## src/rtl/cpu_pkg.sv

```systemverilog
// Shared constants and fetch FSM encoding for the 16-bit CPU front end.
package cpu_pkg;

    localparam int          ADDR_W           = 16;
    localparam int          INST_W           = 16;
    localparam logic [15:0] PC_RESET_DEFAULT = 16'd10;

    typedef enum logic [1:0] {
        S_IDLE = 2'd0,
        S_WAIT = 2'd1,
        S_DROP = 2'd2
    } fetch_state_t;

endpackage

```

## src/rtl/fetch_fifo.sv

```systemverilog
// Small synchronous FIFO holding {pc, instruction} pairs; head is read combinationally.
module fetch_fifo #(
    parameter int DEPTH = 4,
    parameter int WIDTH = 32
) (
    input  logic                       clk,
    input  logic                       rst_n,
    input  logic                       i_push,
    input  logic                       i_pop,
    input  logic                       i_flush,
    input  logic [WIDTH-1:0]           i_wdata,
    output logic [WIDTH-1:0]           o_rdata,
    output logic [$clog2(DEPTH):0]     o_count,
    output logic                       o_full,
    output logic                       o_empty
);

    localparam int PW = $clog2(DEPTH);
    localparam int CW = PW + 1;

    logic [WIDTH-1:0] r_mem [DEPTH];
    logic [PW-1:0]    r_wr_ptr;
    logic [PW-1:0]    r_rd_ptr;
    logic [CW-1:0]    r_count;
    logic             w_do_push;
    logic             w_do_pop;

    assign o_full    = (r_count == CW'(DEPTH));
    assign o_empty   = (r_count == '0);
    assign o_count   = r_count;
    assign o_rdata   = r_mem[r_rd_ptr];
    assign w_do_pop  = i_pop & ~o_empty;
    assign w_do_push = i_push & (~o_full | w_do_pop);

    // Storage is reset too so the head outputs read zero straight out of reset.
    always_ff @(posedge clk or negedge rst_n) begin
        if (!rst_n) begin
            r_wr_ptr <= '0;
            r_rd_ptr <= '0;
            r_count  <= '0;
            for (int i = 0; i < DEPTH; i++) begin
                r_mem[i] <= '0;
            end
        end else if (i_flush) begin
            r_wr_ptr <= '0;
            r_rd_ptr <= '0;
            r_count  <= '0;
        end else begin
            if (w_do_push) begin
                r_mem[r_wr_ptr] <= i_wdata;
                r_wr_ptr        <= r_wr_ptr + PW'(1);
            end
            if (w_do_pop) begin
                r_rd_ptr <= r_rd_ptr + PW'(1);
            end
            case ({w_do_push, w_do_pop})
                2'b10:   r_count <= r_count + CW'(1);
                2'b01:   r_count <= r_count - CW'(1);
                default: r_count <= r_count;
            endcase
        end
    end

endmodule

```

## src/rtl/fetch_unit.sv

```systemverilog
// Instruction fetch stage: owns the fetch PC, the req/ack memory FSM and redirect handling,
// buffering fetched instructions for decode in a fetch_fifo.
module fetch_unit
    import cpu_pkg::*;
#(
    parameter logic [15:0] PC_RESET = PC_RESET_DEFAULT,
    parameter int          DEPTH    = 4,
    parameter int          DATA_W   = INST_W
) (
    input  logic              Clock,
    input  logic              Resetn,
    output logic              imem_req,
    output logic [ADDR_W-1:0] imem_addr,
    input  logic              imem_ack,
    input  logic [DATA_W-1:0] imem_rdata,
    input  logic              redirect,
    input  logic [ADDR_W-1:0] redirect_pc,
    output logic              inst_valid,
    output logic [DATA_W-1:0] inst,
    output logic [ADDR_W-1:0] inst_pc,
    input  logic              inst_ready
);

    localparam int CW = $clog2(DEPTH) + 1;
    localparam int FW = ADDR_W + DATA_W;

    fetch_state_t      r_state, w_state_n;
    logic [ADDR_W-1:0] r_fetch_pc, w_fetch_pc_n;
    logic              r_req, w_req_n;
    logic [ADDR_W-1:0] r_addr, w_addr_n;

    logic [ADDR_W-1:0] w_target;
    logic [ADDR_W-1:0] w_pc_inc;
    logic [ADDR_W-1:0] w_drop_pc;
    logic              w_ack_take;
    logic              w_push;
    logic              w_pop;
    logic              w_empty;
    logic              w_full;
    logic [CW-1:0]     w_count;
    logic [CW-1:0]     w_count_next;
    logic              w_space;
    logic [FW-1:0]     w_head;
    logic              w_unused;

    assign w_unused   = redirect_pc[0];
    assign w_target   = {redirect_pc[ADDR_W-1:1], 1'b0};
    assign w_pc_inc   = r_fetch_pc + 16'd2;
    assign w_drop_pc  = redirect ? w_target : r_fetch_pc;
    assign w_ack_take = imem_ack & (r_state == S_WAIT);
    assign w_push     = w_ack_take & ~redirect & (~w_full | w_pop);
    assign w_pop      = inst_valid & inst_ready & ~redirect;

    assign imem_req   = r_req;
    assign imem_addr  = r_addr;
    assign inst_valid = ~w_empty;
    assign inst_pc    = w_head[FW-1:DATA_W];
    assign inst       = w_head[DATA_W-1:0];

    fetch_fifo #(
        .DEPTH (DEPTH),
        .WIDTH (FW)
    ) u_fifo (
        .clk     (Clock),
        .rst_n   (Resetn),
        .i_push  (w_push),
        .i_pop   (w_pop),
        .i_flush (redirect),
        .i_wdata ({r_addr, imem_rdata}),
        .o_rdata (w_head),
        .o_count (w_count),
        .o_full  (w_full),
        .o_empty (w_empty)
    );

    // Occupancy after this edge, so a new request never overfills the buffer.
    always_comb begin
        w_count_next = w_count;
        if (redirect) begin
            w_count_next = '0;
        end else begin
            if (w_push) w_count_next = w_count_next + CW'(1);
            if (w_pop)  w_count_next = w_count_next - CW'(1);
        end
        w_space = (w_count_next < CW'(DEPTH));
    end

    always_ff @(posedge Clock or negedge Resetn) begin
        if (!Resetn) begin
            r_state    <= S_IDLE;
            r_fetch_pc <= PC_RESET;
            r_req      <= 1'b0;
            r_addr     <= PC_RESET;
        end else begin
            r_state    <= w_state_n;
            r_fetch_pc <= w_fetch_pc_n;
            r_req      <= w_req_n;
            r_addr     <= w_addr_n;
        end
    end

    // A discarded read is followed straight away by the request to the redirect target.
    always_comb begin
        w_state_n    = r_state;
        w_fetch_pc_n = r_fetch_pc;
        w_req_n      = r_req;
        w_addr_n     = r_addr;
        case (r_state)
            S_IDLE: begin
                if (redirect) begin
                    w_fetch_pc_n = w_target;
                    w_req_n      = 1'b1;
                    w_addr_n     = w_target;
                    w_state_n    = S_WAIT;
                end else if (w_space) begin
                    w_req_n   = 1'b1;
                    w_addr_n  = r_fetch_pc;
                    w_state_n = S_WAIT;
                end
            end
            S_WAIT: begin
                if (redirect) begin
                    w_fetch_pc_n = w_target;
                    if (imem_ack) begin
                        w_addr_n = w_target;
                    end else begin
                        w_state_n = S_DROP;
                    end
                end else if (imem_ack) begin
                    w_fetch_pc_n = w_pc_inc;
                    if (w_space) begin
                        w_addr_n = w_pc_inc;
                    end else begin
                        w_req_n   = 1'b0;
                        w_state_n = S_IDLE;
                    end
                end
            end
            S_DROP: begin
                w_fetch_pc_n = w_drop_pc;
                if (imem_ack) begin
                    w_req_n   = 1'b1;
                    w_addr_n  = w_drop_pc;
                    w_state_n = S_WAIT;
                end
            end
            default: begin
                w_req_n   = 1'b0;
                w_state_n = S_IDLE;
            end
        endcase
    end

endmodule
```

## config.mk

```make
export PLATFORM = asap7
export DESIGN_NAME = fetch_unit
export DESIGN_NICKNAME = d
export VERILOG_FILES = /design/src/rtl/cpu_pkg.sv /design/src/rtl/fetch_fifo.sv /design/src/rtl/fetch_unit.sv
export SDC_FILE = /design/constraint.sdc
export NUM_CORES = 1
export LEC_CHECK = 0
export ABC_AREA = 1
export CAP_MARGIN = 10
export CORE_MARGIN = 2
export CORE_UTILIZATION = 48
export CORNER = BC
export CTS_CLUSTER_DIAMETER = 30
export DETAILED_ROUTE_END_ITERATION = 8
export DONT_BUFFER_PORTS = 1
export PLACE_DENSITY = 0.75
export SYNTH_ARGS = -nofsm -noshare
export SYNTH_HDL_FRONTEND = slang
export SYNTH_HIERARCHICAL = 1
export SYNTH_MINIMUM_KEEP_SIZE = 0
export SYNTH_SLANG_ARGS = --single-unit
```

## constraint.sdc

```tcl
# times in ps, capacitances in fF
create_clock -name Clock -period 490 [get_ports Clock]
set_input_delay 73.5 -clock Clock [delete_from_list [all_inputs] [get_ports Clock]]
set_output_delay 73.5 -clock Clock [all_outputs]
set_load 2 [all_outputs]
```

==> flow_summary.ini <==
[run_status]
status = complete, no violations

[power_and_ir_drop]
powerDensity_mw_per_mm2 = 14400
finalPower_mw = 2.14
p_leak_nw = 79.3
irDropWorstVdd_mv = 3.99

[global_routing]
grt_pass1_vias = 7734
grt_overflow_total = 0
grt_pass1_wl_mm = 4.09
grt_max_degree = 126
track_usage_pct = 7.22

[synth]
synthCells = 949
synth_cell_types = 35
syn_area_um2 = 136
synth_warnings = 33
synthArstFlopShare_pct = 100
yosysMostFrequentCell = NAND2x1
synth_flop_cell = DFFASRHQNx1
synth_top_area_share_pct = 47.2
yosysSeqAreaShare_pct = 47.2
synth.top_cells.by_count = 206 x NAND2x1, 170 x DFFASRHQNx1, 158 x AO21x1
ys_ff_latch = 170
ys_top_cells_by_area = DFFASRHQNx1 47%, NAND2x1 13%, AO21x1 10%
synth.avg_cell_area_um2 = 0.144
synth_top_cell_by_area = DFFASRHQNx1

[timing]
fin_skew_ps = 5.03
worstMarginPinSlew_ps = 279
setup_viol = 0
timing.fmax_mhz = 2600
final_max_slew_viol_count = 0
setup_ws_ps = 105
timing.final.hold_violations = 0
rsz0062_at_grt = no
finalSetupTns_ps = 0
fin_worst_hold_slack_ps = 6.13
period_share_pct = 78.5
relSlewSlack_pct = 12.9
min_period_ps = 385

[critical_path]
path_class = flip-flop to output pin
critPathBufInv = 2
startpoint_type = flip-flop
arrival_ps = 311
cp_common_cell = AO21x1
slowest_delay_ps = 97
path_max_fanout = 34
ff2ff_path_depth = 11
reg2reg_slack_ps = 111
slowest_stage = INVx1
reg2reg_from = u_fifo/o_count[2]$_DFFE_PN0P_
r2r_end = u_fifo/r_mem[80]$_DFFE_PN0P_
critPathRequiredTime_ps = 417
crit_chain = BUFx3 > INVx1 > AO21x1 > AO21x1 > NAND2x1
critPathCaptureType = output pin
crit_family = buffers and inverters

[die]
core_um2 = 277
row_count = 61
io-pin-count = 87
die_h_um = 20.9
start_util_pct = 49.3
die_w_um = 20.9
dieArea_um2 = 435

[worst_hold_path]
hp-class = input pin to async pin

[route]
first_pass_iters = 4
drc = 0
viasPerCell = 7.01
wl_mm = 2.59
drt_iter0_drc = 220
num_vias = 8603
wl_per_cell_um = 2.11
final_antenna_net_count = 0

[cells_and_area]
layout-drive-gt1-share_pct = 20.0
final_core_util_pct = 53.8
post-route-cell-area_um2 = 149
final_nets = 1129
syn_to_final_growth_pct = 8.96
num_antenna_cells = 0
stdcell_count = 1227

[placement]
place_inst = 1192
detailed_place_hpwl_mm = 1.67
dpl_cell_area_um2 = 143
pre_cts_ws_ps = 109
gp_congestion = 0.543
io_buffers = 0

[cts]
cts_tree = built
htreeDepth = 4
cts_buffers = 17
cts.clk_slew.worst_paths_ps = 13
cts_setup_buffers = 0
clockRootBuffer = BUFx4
cts_resized = 0
clkSinkCount = 170
cts_hold_buf = 2
clock_path_buffers = 2
clock_latency_ps = 64

[flow_run]
maxCapViolCount = 0
logic make-up (layout without fill, tap and decap cells):
| kind of cell | after synthesis | after routing | share of synthesized area (%) |
|---|---|---|---|
| AOI/OAI and AO/OA | 348 | 348 | 25.1 |
| other | 2 | 170 | 0.0641 |
| buffers and inverters | 115 | 103 | 5.95 |
| and+or+nand+nor | 312 | 312 | 21.5 |
| DFF | 170 | 170 | 47.2 |
| xor gates and xnor gates | 2 | 2 | 0.235 |
cells in the final DEF, fill, tap and decap left out, drive strengths merged:
cell       synthesis  routed
AND2              17      17
AND3              11      11
AND4               1       1
AO21             158     158
AO221              1       1
AO32               1       1
AOI21             20      20
AOI211             1       1
BUF               58      38
DFFASRHQN        170     170
INV               57      65
NAND2            214     214
NAND3              7       7
NOR2              49      49
NOR3               8       8
OA21             134     134
OA22               2       2
OAI21             30      30
OAI22              1       1
OR2                1       1
OR4                4       4
TIEHI              2     170
XNOR2              1       1
XOR2               1       1
worst max path at each step:
stage | from | end | cells past startpoint | slack [ps]
5_1_grt | u_fifo/r_rd_ptr[1]$_DFFE_PN0P_ | inst_pc[13] | 5 | 87
3_3_place_gp | redirect | u_fifo/r_mem[72]$_DFFE_PN0P_ | 9 | 111
4_1_cts | u_fifo/r_rd_ptr[1]$_DFFE_PN0P_ | inst_pc[5] | 5 | 100
6_report | u_fifo/r_rd_ptr[1]$_DFFE_PN0P_ | inst_pc[7] | 5 | 105
3_5_place_dp | redirect | u_fifo/r_mem[72]$_DFFE_PN0P_ | 9 | 109
2_1_floorplan | u_fifo/o_count[2]$_DFFE_PN0P_ | u_fifo/r_mem[87]$_DFFE_PN0P_ | 13 | 188
flip-flops by register name, indices dropped and copies added, names as in the netlist:
| signal | cells |
|---|---|
| r_fetch_pc | 16 |
| u_fifo/r_mem | 128 |
| r_state | 2 |
| u_fifo/r_wr_ptr | 2 |
| u_fifo/o_count | 3 |
| imem_addr | 16 |
| u_fifo/r_rd_ptr | 2 |
| imem_req | 1 |
cell type report:
cell class | count | area (um2)
repair buffers | 14 | 1.53
tie cells | 170 | 7.44
clock buffers | 24 | 4.55
clock inverters | 8 | 0.700
well taps | 122 | 3.56
fillers | 1390 | 128
inverters | 57 | 2.61
multi-input cells | 662 | 63.9
flip-flops and latches | 170 | 64.4
worst reg2reg max path, delay by kind of cell, from the launching register on:
kind	cells	stage delay [ps]
and+or+nand+nor	5	138
buffers and inverters	3	86
AOI/OAI and AO/OA	3	80
DFF	1	61
routing by layer:
layer  share of wire (%)  global-route usage (%)  vias to the layer above  wire length [um]
M7                     0                       0                        -                 0
M6                     0                       0                        0                 0
M5                   2.5                    1.67                        0                65
M4                    11                    3.34                       66               296
M3                    48                    14.0                      465              1230
M2                    38                    16.5                     4824               989
M1                     -                       -                     3248                 -
where the power goes:
group,internal [mW],switching (mW)
combinational,0.364,0.463
sequential,0.712,0.130
clock,0.265,0.202
total,1.34,0.795
Power figures use the tool's default switching activity.
